[config.mk]
export PLATFORM = asap7
export DESIGN_NAME = arbitro_enrutamiento_param
export DESIGN_NICKNAME = d
export VERILOG_FILES = /design/src/rtl/arbitro_enrutamiento_param.sv
export SDC_FILE = /design/constraint.sdc
export NUM_CORES = 1
export LEC_CHECK = 0
export BUFFER_PORTS_ARGS = -buffer_cell BUFx2_ASAP7_75t_R
export CORE_MARGIN = 1
export CORE_UTILIZATION = 35
export CORNER = WC
export CTS_BUF_LIST = BUFx8_ASAP7_75t_R
export CTS_CLUSTER_DIAMETER = 30
export DETAILED_ROUTE_END_ITERATION = 7
export GPL_TIMING_DRIVEN = 0
export HOLD_SLACK_MARGIN = 2.0
export PLACE_DENSITY = 0.72
export SLEW_MARGIN = 20
export SYNTH_ARGS = -nofsm -noshare
export SYNTH_HDL_FRONTEND = slang
export SYNTH_SLANG_ARGS = --single-unit
[constraint.sdc]
# times in ps, capacitances in fF
create_clock -name clk -period 390 [get_ports clk]
set_clock_uncertainty 10 [all_clocks]
set_input_delay 58.5 -clock clk [delete_from_list [all_inputs] [get_ports clk]]
set_output_delay 58.5 -clock clk [all_outputs]
set_load 5 [all_outputs]
[src/rtl/arbitro_enrutamiento_param.sv]
// rtl/arbitro_enrutamiento_param.sv - NUM_VC-to-NUM_DEST routing arbiter, 2-stage pop/route pipeline
// Optional rotating priority when ROUND_ROBIN_EN is defined; strict lowest-index priority otherwise.
module arbitro_enrutamiento_param #(
    parameter int DATA_W   = 6,
    parameter int NUM_VC   = 2,
    parameter int NUM_DEST = 2,
    parameter int DEST_LSB = 4
) (
    input  logic                       clk,
    input  logic                       reset_L,
    input  logic [NUM_VC*DATA_W-1:0]   VC_data,
    input  logic [NUM_VC-1:0]          VC_empty,
    input  logic [NUM_DEST-1:0]        D_pause,
    output logic [NUM_VC-1:0]          VC_pop,
    output logic [NUM_DEST-1:0]        D_push,
    output logic [NUM_DEST*DATA_W-1:0] D_out,
    output logic                       drop_err,
    output logic                       idle
);
    localparam int DEST_W = $clog2(NUM_DEST);
    localparam int IDX_W  = $clog2(NUM_VC);

    logic                       pop_vld_q, pop_vld_d;
    logic [IDX_W-1:0]           pop_idx_q, pop_idx_d;
    logic [NUM_DEST-1:0]        d_push_q, d_push_d;
    logic [NUM_DEST*DATA_W-1:0] d_out_q, d_out_d;
    logic                       drop_err_q, drop_err_d;

    logic                       found;
    logic [IDX_W-1:0]           winner;
    logic                       pop_fire;
    logic [NUM_VC-1:0]          vc_pop;
    logic [DATA_W-1:0]          word;
    logic [DEST_W-1:0]          dest;

`ifdef ROUND_ROBIN_EN
    logic [IDX_W-1:0]           ptr_q, ptr_d;

    // Search begins at the grant pointer and wraps around the VC set.
    always_comb begin
        found  = 1'b0;
        winner = '0;
        for (int k = 0; k < NUM_VC; k++) begin
            if (!found && !VC_empty[(int'(ptr_q) + k) % NUM_VC]) begin
                found  = 1'b1;
                winner = IDX_W'((int'(ptr_q) + k) % NUM_VC);
            end
        end
    end

    always_comb begin
        ptr_d = ptr_q;
        if (pop_fire) begin
            ptr_d = (int'(winner) == NUM_VC - 1) ? '0 : IDX_W'(int'(winner) + 1);
        end
    end

    always_ff @(posedge clk or negedge reset_L) begin
        if (!reset_L) begin
            ptr_q <= '0;
        end else begin
            ptr_q <= ptr_d;
        end
    end
`else
    always_comb begin
        found  = 1'b0;
        winner = '0;
        for (int k = NUM_VC - 1; k >= 0; k--) begin
            if (!VC_empty[k]) begin
                found  = 1'b1;
                winner = IDX_W'(k);
            end
        end
    end
`endif

    // Any pause stalls every VC; the pause threshold absorbs the two words already in flight.
    always_comb begin
        pop_fire = reset_L & ~(|D_pause) & found;
        vc_pop   = '0;
        if (pop_fire) begin
            vc_pop[winner] = 1'b1;
        end
    end

    always_comb begin
        pop_vld_d  = pop_fire;
        pop_idx_d  = winner;
        d_push_d   = '0;
        d_out_d    = d_out_q;
        drop_err_d = 1'b0;
        word       = VC_data[pop_idx_q*DATA_W +: DATA_W];
        dest       = word[DEST_LSB +: DEST_W];
        if (pop_vld_q) begin
            if (int'(dest) < NUM_DEST) begin
                d_push_d[dest]                         = 1'b1;
                d_out_d[int'(dest)*DATA_W +: DATA_W]   = word;
            end else begin
                drop_err_d = 1'b1;
            end
        end
    end

    always_ff @(posedge clk or negedge reset_L) begin
        if (!reset_L) begin
            pop_vld_q  <= 1'b0;
            pop_idx_q  <= '0;
            d_push_q   <= '0;
            d_out_q    <= '0;
            drop_err_q <= 1'b0;
        end else begin
            pop_vld_q  <= pop_vld_d;
            pop_idx_q  <= pop_idx_d;
            d_push_q   <= d_push_d;
            d_out_q    <= d_out_d;
            drop_err_q <= drop_err_d;
        end
    end

    assign VC_pop   = vc_pop;
    assign D_push   = d_push_q;
    assign D_out    = d_out_q;
    assign drop_err = drop_err_q;
    assign idle     = ~(|vc_pop) & ~pop_vld_q & ~(|d_push_q);

endmodule

# Word-level counts from Yosys, hierarchy flattened
# Index checks and enable logic that the tools add are counted.
# word_totals
romBits,0
input_bits,18
elab_cells,37
ram_bits,0
out_inout_bits,18
regBits,16
n_memories,0
latch_bits,0
# classes
n_bitwise,8
eq_ne,0
n_reduce_logical,5
magnitude_cmp,4
addsub,1
n_mux,10
shifts,3
mul,2
div,0
# op_table
op,n
negation 4 -> 33 bit,1
variable shift 6 x 33 -> 12 bit (first input constant),1
indexed part select 6 x 33 -> 12 bit,1
bitwise mux 12 bit,1
indexed part select 12 x 5 -> 6 bit,1
multiplier 1 x 2 -> 3 bit (second input constant),2
OR reduction 2 bit,3
2-to-1 mux 1 bit,5
bitwise AND 1 bit,4
less-than comparator 1 x 2 -> 1 bit (second input constant),2
2-to-1 mux 2 bit,2
NOT 1 bit,4
demux 1 bit (select 1 bit),2
>= comparator 1 bit (second input constant),2
logical AND 1 bit,2

# Logic depth before layout (Yosys ltp)
# Gate-level depths: netlist of run 1.
# depth
ltp_word,11
depth_mapped,4
depth_no_buf,4

# Least setup slack after synthesis of run 1
# No wires, ideal clock.
# synth_path
path_type,register -> register
start,register pop_idx_q
end,register d_out_q[0] (netlist: D_out[0])
period_less_slack_ps,322.0
setup_slack_ps,68.0
arrival_time_ps,277.4
setup_ps,34.6
n_path_buf,0
t_required_ps,345.4
path_stages_with_launch,5
cell_sequence,DFFASRHQNx1 -> INVx2 -> AO211x2 -> OR2x2 -> OA21x2
# synth_between
elab_chain_cells,6
word_cells_on_any_way,7
cone_classes,add/sub: 1; mul: 2; shift: 3; mux: 1
# synth_lines
element,line,rtl
start: declaration,24,"logic [IDX_W-1:0] pop_idx_q, pop_idx_d;"
start signal: assignment,114,pop_idx_q <= pop_idx_d;
multiplier 1 x 2 -> 3 bit *,93,word = VC_data[pop_idx_q*DATA_W +: DATA_W];
indexed part select 12 x 5 -> 6 bit *,93,
multiplier 1 x 2 -> 3 bit,98,d_out_d[int'(dest)*DATA_W +: DATA_W] = word;
negation 4 -> 33 bit,98,
indexed part select 6 x 33 -> 12 bit or variable shift 6 x 33 -> 12 bit (tied branches),98,
bitwise mux 12 bit *,98,
end signal: assignment,116,d_out_q <= d_out_d;
end: declaration,26,"logic [NUM_DEST*DATA_W-1:0] d_out_q, d_out_d;"
# Every way passes the cells marked *; elsewhere a longest branch is shown, timed or not.
# A chain may end at the register's enable or synchronous reset.

# Worst setup path in the final report of run 1
# layout_path
start,register pop_vld_q
end,output port idle
# layout_between
elab_chain_cells,3
# layout_lines
element,line,rtl
start: declaration,23,"logic pop_vld_q, pop_vld_d;"
start signal: assignment,113,pop_vld_q <= pop_vld_d;
NOT 1 bit,125,assign idle = ~(|vc_pop) & ~pop_vld_q & ~(|d_push_q);
bitwise AND 1 bit (2 in a row),125,
end: declaration,18,output logic idle
# Every way passes these cells.

==> impl_metrics.toml, run 1 <==
[outcome]
status = "complete, no violations"

[logic_synthesis]
yosysUniqueCellTypes = 17
ys_ff_latch = 15
ys_warn_count = 1
synth_area_per_cell_sq_um = 0.136
synth_comb_area_leader = "simple AND/OR/NAND/NOR gates"
synth_seq_area_share_pct = 52.2
syn_area_sq_um = 10.9
synth_compound_area_share_pct = 17.4
synth_xor_area_share_pct = 0
synth-simple-area-share_pct = 19.7
yosys.area_share.adder_pct = 0
synthCells = 80

[critical_path]
start_kind = "register"
cp-end-kind = "output pin"
r2r_cells = 4
crit_type = "register to output pin"
critical_path_required_ps = 322
slowest_stage = "DFFASRHQNx1"
crit_path_frequent_cell = "BUFx2"
cp_max_fo = 8
cp_data_arrival_time_ps = 285
crit_chain = "BUFx2, AND4x1, BUFx2"
cp_num_cells = 3
max_stage_delay_ps = 78
critical_path.top_delay_family = "buffers and inverters"
worst-path-buf-inv = 2

[hold_path]
min_path_type = "input pin to async pin"

[floorplan]
ios = 36
die_w_um = 7.58
design.core.area_sq_um = 29.7
dieHeight_um = 7.58
die_area_sq_um = 57.4
rows = 20
initial_core_util_pct = 36.6

[clocking]
root_buffer = "BUFx8"
numCtsBuffers = 3
path_clk_slew_ps = 19
cts_sinks = 15
clockBufferDepth = 2
insertion_delay_ps = 61
cts_setup_buffers = 0
htree_levels = 1
cts_tree = "built"

[timing]
fin_tns_setup_ps = 0
layout_min_cycle_time_ps = 353
period_share_pct = 90.6
hold_violations = 0
grt_setup_unrepaired = "false"
slew_viol_final = 0
slew_headroom_pct = 69.0
max_slew.worst_pin.slew_ps = 99.1
fmax_ghz = 2.83
holdWs_ps = 22.5
setup-violations-final = 0

[global_route]
track_usage_pct = 4.90
grt_pass1_wl_um = 355
grt_max_degree = 16
grt_overflow = 0
grt_pass1_vias = 821

[cells_and_area]
insertedDiodeCount = 0
drive_gt1_share_pct = 51.1
final_util_pct = 53.0
syn_to_final_growth_pct = 44.7
fin_nets = 152
stdcell_area_sq_um = 15.8
nFillCells = 176

[routing]
post_drt_via_cell_ratio = 4.68
avgRoutedWirePerCell_um = 1.26
num_vias = 810
routed_wl_um = 218
drt_iter0_drc = 1
ant_nets = 0
drc = 0
dr.pass1.iters = 3

[power_and_ir_drop]
leakagePower_nw = 154
ir_worst_vdd_uv = 4660
finalPower_mw = 0.119
power_density_mw_per_mm2 = 7570

[place]
routabilityCongestion = 0.540
postPlaceCellArea_sq_um = 15.1
hpwl_um = 181
port_buffers = 33

[job]
drv_cap = 0
[metal layers]
| metal | wire length, um | track usage (%) | up-vias |
|---|---|---|---|
| M1 | - | - | 331 |
| M2 | 77 | 9.95 | 412 |
| M3 | 98 | 8.69 | 50 |
| M4 | 27 | 3.14 | 17 |
| M5 | 14 | 2.62 | 0 |
| M6 | 0 | 0 | 0 |
| M7 | 0 | 0 | - |
[per-stage QoR]
| step | instances | worst slack (ps) |
|---|---|---|
| after CTS | 173 | 37.2 |
| after global placement | 168 | 6.10 |
| after global routing | 173 | 26.5 |
| after detailed placement | 168 | 0.344 |
| final | 173 | 36.7 |
| after floorplan | 95 | 68.0 |
[final cells by class]
cell class	instances	area, sq um	share of cell area (%)
Clock buffer	3	0.525	3.33
Timing Repair Buffer	34	2.48	15.7
Sequential cell	15	5.69	36.1
Buffer	3	0.219	1.39
Clock inverter	1	0.0437	0.278
Tap cell	40	1.17	7.40
Tie cell	17	0.744	4.72
Multi-Input combinational cell	41	4.04	25.6
Inverter	19	0.860	5.46
[worst reg2reg max path: cells and delay by family, from the launching register on]
kind | cells | stage delay, ps
AO/OA/AOI/OAI | 2 | 96
buffers and inverters | 1 | 46
flip-flops | 1 | 124
AND/OR/NAND/NOR | 1 | 36
[registers in the layout, indices dropped and copies added, names as in the netlist]
name       cells
pop_idx_q      1
D_out         11
pop_vld_q      1
D_push         2
[cell usage after synthesis, drive strengths merged]
cell	number	area, sq um
TIELO	1	0.0437
AO21	6	0.525
DFFASRHQN	15	5.69
AND4	1	0.102
OR3	6	0.525
TIEHI	1	0.0437
AOI21	1	0.117
OA21	10	1.02
INV	19	0.860
AO211	1	0.233
OR2	6	0.525
BUF	3	0.219
AND2	8	0.758
NOR2	2	0.233
[final timing paths]
path	start	to	slack [ps]
hold reg to reg	D_out[5]	D_out[5]	95
setup / recovery	pop_vld_q	idle	37
min in group clk	VC_empty[1]	pop_idx_q	24
max in group asynchronous	reset_L	D_out[1]	320
setup reg to reg	pop_idx_q	D_out[3]	49
hold / removal	reset_L	D_out[10]	22
[logic make-up (layout without fill, tap and decap cells)]
family	count (synthesis)	in the layout
compound gates	18	18
buf+inv	22	60
flops	15	15
other cells	2	17
simple gates	23	23
[power by group]
group | total (mW) | switching [mW] | internal, mW
clock | 0.0321 | 0.0113 | 0.0208
sequential | 0.0427 | 0.00220 | 0.0405
combinational | 0.0444 | 0.0262 | 0.0181
total | 0.119 | 0.0397 | 0.0794
[layout by cell type (no fill, tap or decap)]
| cell | count |
|---|---|
| AO21x1 | 6 |
| AO211x2 | 1 |
| NOR2x1 | 1 |
| DFFASRHQNx1 | 15 |
| NOR2x2 | 1 |
| TIEHIx1 | 15 |
| OR2x2 | 6 |
| OR3x1 | 6 |
| BUFx8 | 3 |
| AND4x1 | 1 |
| AND2x2 | 7 |
| AND2x4 | 1 |
| OA21x2 | 10 |
| TIELOx1 | 2 |
| INVx1 | 18 |
| AOI21x1 | 1 |
| INVx2 | 2 |
| BUFx2 | 37 |
[what timing repair did]
| item | 4_1_cts | 5_1_grt |
|---|---|---|
| hold endpoints to repair | 15 | 0 |
| resized for setup | 0 | 0 |
| hold buffers | 1 | 0 |
No activity file was read; power rests on OpenSTA's default activity.
==> inputs of run 2 (changes only) <==
==> constraint.sdc (replaced) <==
# times in ps, capacitances in fF
create_clock -name clk -period 370 [get_ports clk]
set_clock_uncertainty 10 [all_clocks]
set_input_delay 55.5 -clock clk [delete_from_list [all_inputs] [get_ports clk]]
set_output_delay 55.5 -clock clk [all_outputs]
set_load 5 [all_outputs]
==> run 2 against run 1 <==
Against the previous run:
- wire length unchanged
- flip-flop and latch count did not move
- first-iteration DRC count stayed put
- worst hold slack got worse by 5.3 ps
- register-to-register slack worse by 20 ps
- largest cell class unchanged
- setup slack got worse by 17 ps
==> impl_metrics.toml, run 2 (synthesis results as in run 1) <==
[outcome]
status = "complete, no violations"

[clocking]
root_buffer = "BUFx8"
path_clk_slew_ps = 19
cts_sinks = 15
htree_levels = 1
numCtsBuffers = 3
insertion_delay_ps = 61
cts_tree = "built"
clockBufferDepth = 2

[floorplan]
initial_core_util_pct = 36.6
die_area_sq_um = 57.4
dieHeight_um = 7.58
die_w_um = 7.58
rows = 20
ios = 36
design.core.area_sq_um = 29.7

[routing]
avgRoutedWirePerCell_um = 1.26
drc = 0
routed_wl_um = 218
wl_m4_um = 27
drt-m2-wl_um = 77
num_vias = 808
drt_iter0_drc = 1
m3_wirelength_um = 98
dr.pass1.iters = 3
ant_nets = 0
highest_layer = "M5"
post_drt_via_cell_ratio = 4.67

[timing]
fin_tns_setup_ps = 0
max_slew.worst_pin.slew_ps = 101
grt_setup_unrepaired = "false"
slew_headroom_pct = 68.5
slew_viol_final = 0
finalWorstSetupSlack_ps = 19.7
setup-violations-final = 0
fmax_ghz = 2.85
holdWs_ps = 17.1
hold_violations = 0
layout_min_cycle_time_ps = 350
period_share_pct = 94.7

[global_route]
grt_max_degree = 16
grt_pass1_vias = 821
track_usage_pct = 4.90
grt_overflow = 0
grt_pass1_wl_um = 355

[cells_and_area]
final_common_cell = "BUFx2"
mostFrequentLayoutCells = "BUFx2 (36), INVx1 (18), DFFASRHQNx1 (15), TIEHIx1 (15), OA21x2 (10)"
drive_gt1_share_pct = 51.1
finalNonFillerCells = 173
fin_nets = 152
largest_register_ffs = 11
syn_to_final_growth_pct = 44.8
insertedDiodeCount = 0

[power_and_ir_drop]
power_density_mw_per_mm2 = 7970
leakagePower_nw = 155
ir_worst_vdd_uv = 4910

[hold_path]
min_path_type = "input pin to async pin"

[critical_path]
critical_path_required_ps = 305
slowest_stage = "DFFASRHQNx1"
crit_path_frequent_cell = "BUFx2"
start_kind = "register"
max_stage_delay_ps = 78
cp-end-kind = "output pin"
cp_data_arrival_time_ps = 285
crit_chain = "BUFx2, AND4x1, BUFx2"
cp_max_fo = 8
crit_type = "register to output pin"

[place]
hpwl_um = 181
routabilityCongestion = 0.540
dp.cells = 168
port_buffers = 33
dp_slack_ps = -13.7

[job]
drv_cap = 0
## run 2: report_power, final
part / switching (mW) / total, mW / leakage [nW] / internal, mW
Sequential: 0.00232 / 0.0451 / 36.6 / 0.0427
Clock: 0.0119 / 0.0338 / 10.3 / 0.0219
Combinational: 0.0276 / 0.0469 / 108 / 0.0192
Total: 0.0418 / 0.126 / 155 / 0.0838
## run 2: layout make-up
| type | count | area (sq um) |
|---|---|---|
| clock buffers | 3 | 0.525 |
| tie cells | 17 | 0.744 |
| fillers | 177 | 14.0 |
| flip-flops and latches | 15 | 5.69 |
| clock inverters | 1 | 0.0437 |
| well taps | 40 | 1.17 |
| inverters | 19 | 0.860 |
| repair buffers | 34 | 2.49 |
| multi-input cells | 41 | 4.04 |
| plain buffers | 3 | 0.219 |
## run 2: routing by layer
| layer | up-vias | global-route usage, % |
|---|---|---|
| M7 | - | 0 |
| M6 | 0 | 0 |
| M5 | 0 | 2.62 |
| M4 | 17 | 3.14 |
| M3 | 53 | 8.69 |
| M2 | 407 | 9.95 |
| M1 | 331 | - |
## run 2: final timing paths
path | slack (ps) | startpoint | cells after the start | end
min reg2reg | 95 | D_out[5] | 2 | D_out[5]
max | 20 | pop_vld_q | 3 | idle
min in group clk | 21 | VC_empty[1] | 3 | pop_idx_q
min | 17 | reset_L | 2 | D_out[10]
max reg2reg | 29 | pop_idx_q | 4 | D_out[3]
max in group asynchronous | 306 | reset_L | 2 | D_out[1]
## run 2: worst max-delay path: cells and delay by family (launching register included)
kind / cells / cell delay, ps
buffers and inverters: 2 / 94
flip-flops: 1 / 78
AND/OR/NAND/NOR: 1 / 51
## run 2: metrics by stage
step	power, mW	area (sq um)	utilization [%]
final	0.126	15.8	53.0
after global routing	0.130	15.8	53.0
after CTS	0.127	15.8	53.0
after detailed placement	0.0928	15.1	50.8
after global placement	0.0926	15.1	50.8
after floorplan	0.0790	11.5	-
## run 2: timing repair
action | 4_1_cts | 5_1_grt
setup endpoints to repair | 1 | 0
hold endpoints to repair | 15 | 0
hold buffers | 1 | 0
setup buffers | 0 | 0
resized for setup | 1 | 0
==> inputs of run 3 (changes only) <==
--- a/config.mk
+++ b/config.mk
@@ -9,7 +9,6 @@
 export CORE_MARGIN = 1
 export CORE_UTILIZATION = 35
 export CORNER = WC
-export CTS_BUF_LIST = BUFx8_ASAP7_75t_R
 export CTS_CLUSTER_DIAMETER = 30
 export DETAILED_ROUTE_END_ITERATION = 7
 export GPL_TIMING_DRIVEN = 0
==> constraint.sdc (replaced) <==
# times in ps, capacitances in fF
create_clock -name clk -period 370 [get_ports clk]
set_clock_uncertainty 10 [all_clocks]
set_input_delay 37 -clock clk [delete_from_list [all_inputs] [get_ports clk]]
set_output_delay 37 -clock clk [all_outputs]
set_load 5 [all_outputs]
==> run 3 against run 2 <==
Against the previous run:
- critical endpoint is now D_out[3]
- combinational power about the same
- final area decreased by 0.46%
- non-clock buffer count increased by 3
- total power decreased by 11%
- worst hold slack got worse by 12 ps
- critical path type is now register to register
==> impl_metrics.toml, run 3 (synthesis results as in run 1) <==
[outcome]
status = "complete, no violations"

[critical_path]
cp_data_arrival_time_ps = 375
start_kind = "register"
crit_type = "register to register"
cp_max_fo = 7
critical_path_required_ps = 400
cp-end-kind = "register"

[place]
hpwl_um = 181
dp_slack_ps = 23.3
dp.cells = 168
routabilityCongestion = 0.540
port_buffers = 33

[timing]
max_slew.worst_pin.slew_ps = 101
slew_viol_final = 0
finalWorstSetupSlack_ps = 24.5
fin_tns_setup_ps = 0
slew_headroom_pct = 68.4
hold_violations = 0
fmax_ghz = 2.89
layout_min_cycle_time_ps = 345
setup-violations-final = 0
period_share_pct = 93.4
grt_setup_unrepaired = "false"

[floorplan]
initial_core_util_pct = 36.6
dieHeight_um = 7.58
ios = 36
design.core.area_sq_um = 29.7
die_area_sq_um = 57.4
die_w_um = 7.58
rows = 20

[routing]
ant_nets = 0
routed_wl_um = 220
drt_iter0_drc = 0
num_vias = 880
post_drt_via_cell_ratio = 5.00
avgRoutedWirePerCell_um = 1.25
dr.pass1.iters = 1
drc = 0

[global_route]
grt_overflow = 0
track_usage_pct = 4.87
grt_pass1_wl_um = 357
grt_pass1_vias = 821
grt_max_degree = 16

[cells_and_area]
mostFrequentLayoutCells = "BUFx2 (44), INVx1 (17), DFFASRHQNx1 (15), TIEHIx1 (15), OA21x2 (10)"
final-seq-area_sq_um = 5.69
nFillCells = 180
final_common_cell = "BUFx2"
finalNonFillerCells = 176
multi_input_area_sq_um = 4.04
drive_gt1_share_pct = 52.9
largest_register_ffs = 11
fin_nets = 155
syn_to_final_growth_pct = 44.2
insertedDiodeCount = 0

[clocking]
numCtsBuffers = 3
cts_hold_buf = 4
cts_tree = "built"
path_clk_slew_ps = 40
htree_levels = 1
cts_setup_buffers = 0
root_buffer = "BUFx2"
cts_sinks = 15
ctsResizeCount = 0
clockBufferDepth = 2
insertion_delay_ps = 62

[power_and_ir_drop]
finalPower_mw = 0.112
power_density_mw_per_mm2 = 7110
ir_worst_vdd_uv = 3580
leakagePower_nw = 151

[job]
drv_cap = 0

[hold_path]
min_path_type = "input pin to register"
-- run 3: cell count changes in the layout (fill, tap and decap cells not counted), sizes merged --
cell / previous run / this run
BUF: 40 / 44
INV: 20 / 19
-- run 3: metrics by stage --
| step | hold slack, ps | area [sq um] | util, % |
|---|---|---|---|
| 5_1_grt | 6.09 | 15.7 | 52.8 |
| 3_3_place_gp | 46.0 | 15.1 | 50.8 |
| 4_1_cts | 3.57 | 15.7 | 52.8 |
| 3_5_place_dp | 47.1 | 15.1 | 50.8 |
| 2_1_floorplan | -1.25 | 11.5 | - |
| 6_report | 4.96 | 15.7 | 52.8 |
-- run 3: layout make-up --
| type | count | share of cell area, % |
|---|---|---|
| flip-flops and latches | 15 | 36.2 |
| multi-input cells | 41 | 25.7 |
| clock buffers | 4 | 1.86 |
| plain buffers | 3 | 1.39 |
| inverters | 19 | 5.48 |
| well taps | 40 | 7.43 |
| repair buffers | 37 | 17.2 |
| tie cells | 17 | 4.74 |
-- run 3: path summary, 6_finish.rpt --
kind / from / endpoint / slack, ps / cells after the start
max: pop_idx_q / D_out[3] / 25 / 4
min: VC_empty[0] / pop_vld_q / 5 / 3
max reg2reg: pop_idx_q / D_out[3] / 25 / 4
min reg2reg: D_out[5] / D_out[5] / 94 / 2
max in group asynchronous: reset_L / pop_idx_q / 299 / 3
min in group asynchronous: reset_L / pop_vld_q / 17 / 3
-- run 3: per-layer routing --
layer	wire length, um	share of wire [%]	up-vias	global-route usage, %
M6	0	0	0	0
M7	0	0	-	0
M1	-	-	337	-
M3	98	45	60	8.58
M4	28	13	19	3.14
M5	12	5.5	0	2.40
M2	81	37	464	10.1
-- run 3: where the power goes --
part / leakage, nW / switching [mW] / internal, mW / total [mW]
Sequential: 36.6 / 0.00231 / 0.0424 / 0.0447
Clock: 3.77 / 0.0111 / 0.00853 / 0.0197
Combinational: 111 / 0.0277 / 0.0194 / 0.0472
Total: 151 / 0.0411 / 0.0704 / 0.112
-- run 3: critical path: stages, from the launching register on --
cell and delay (ps):
DFFASRHQNx1 132, INVx2 47, AO211x2 66, OR2x2 36
OA21x2 30
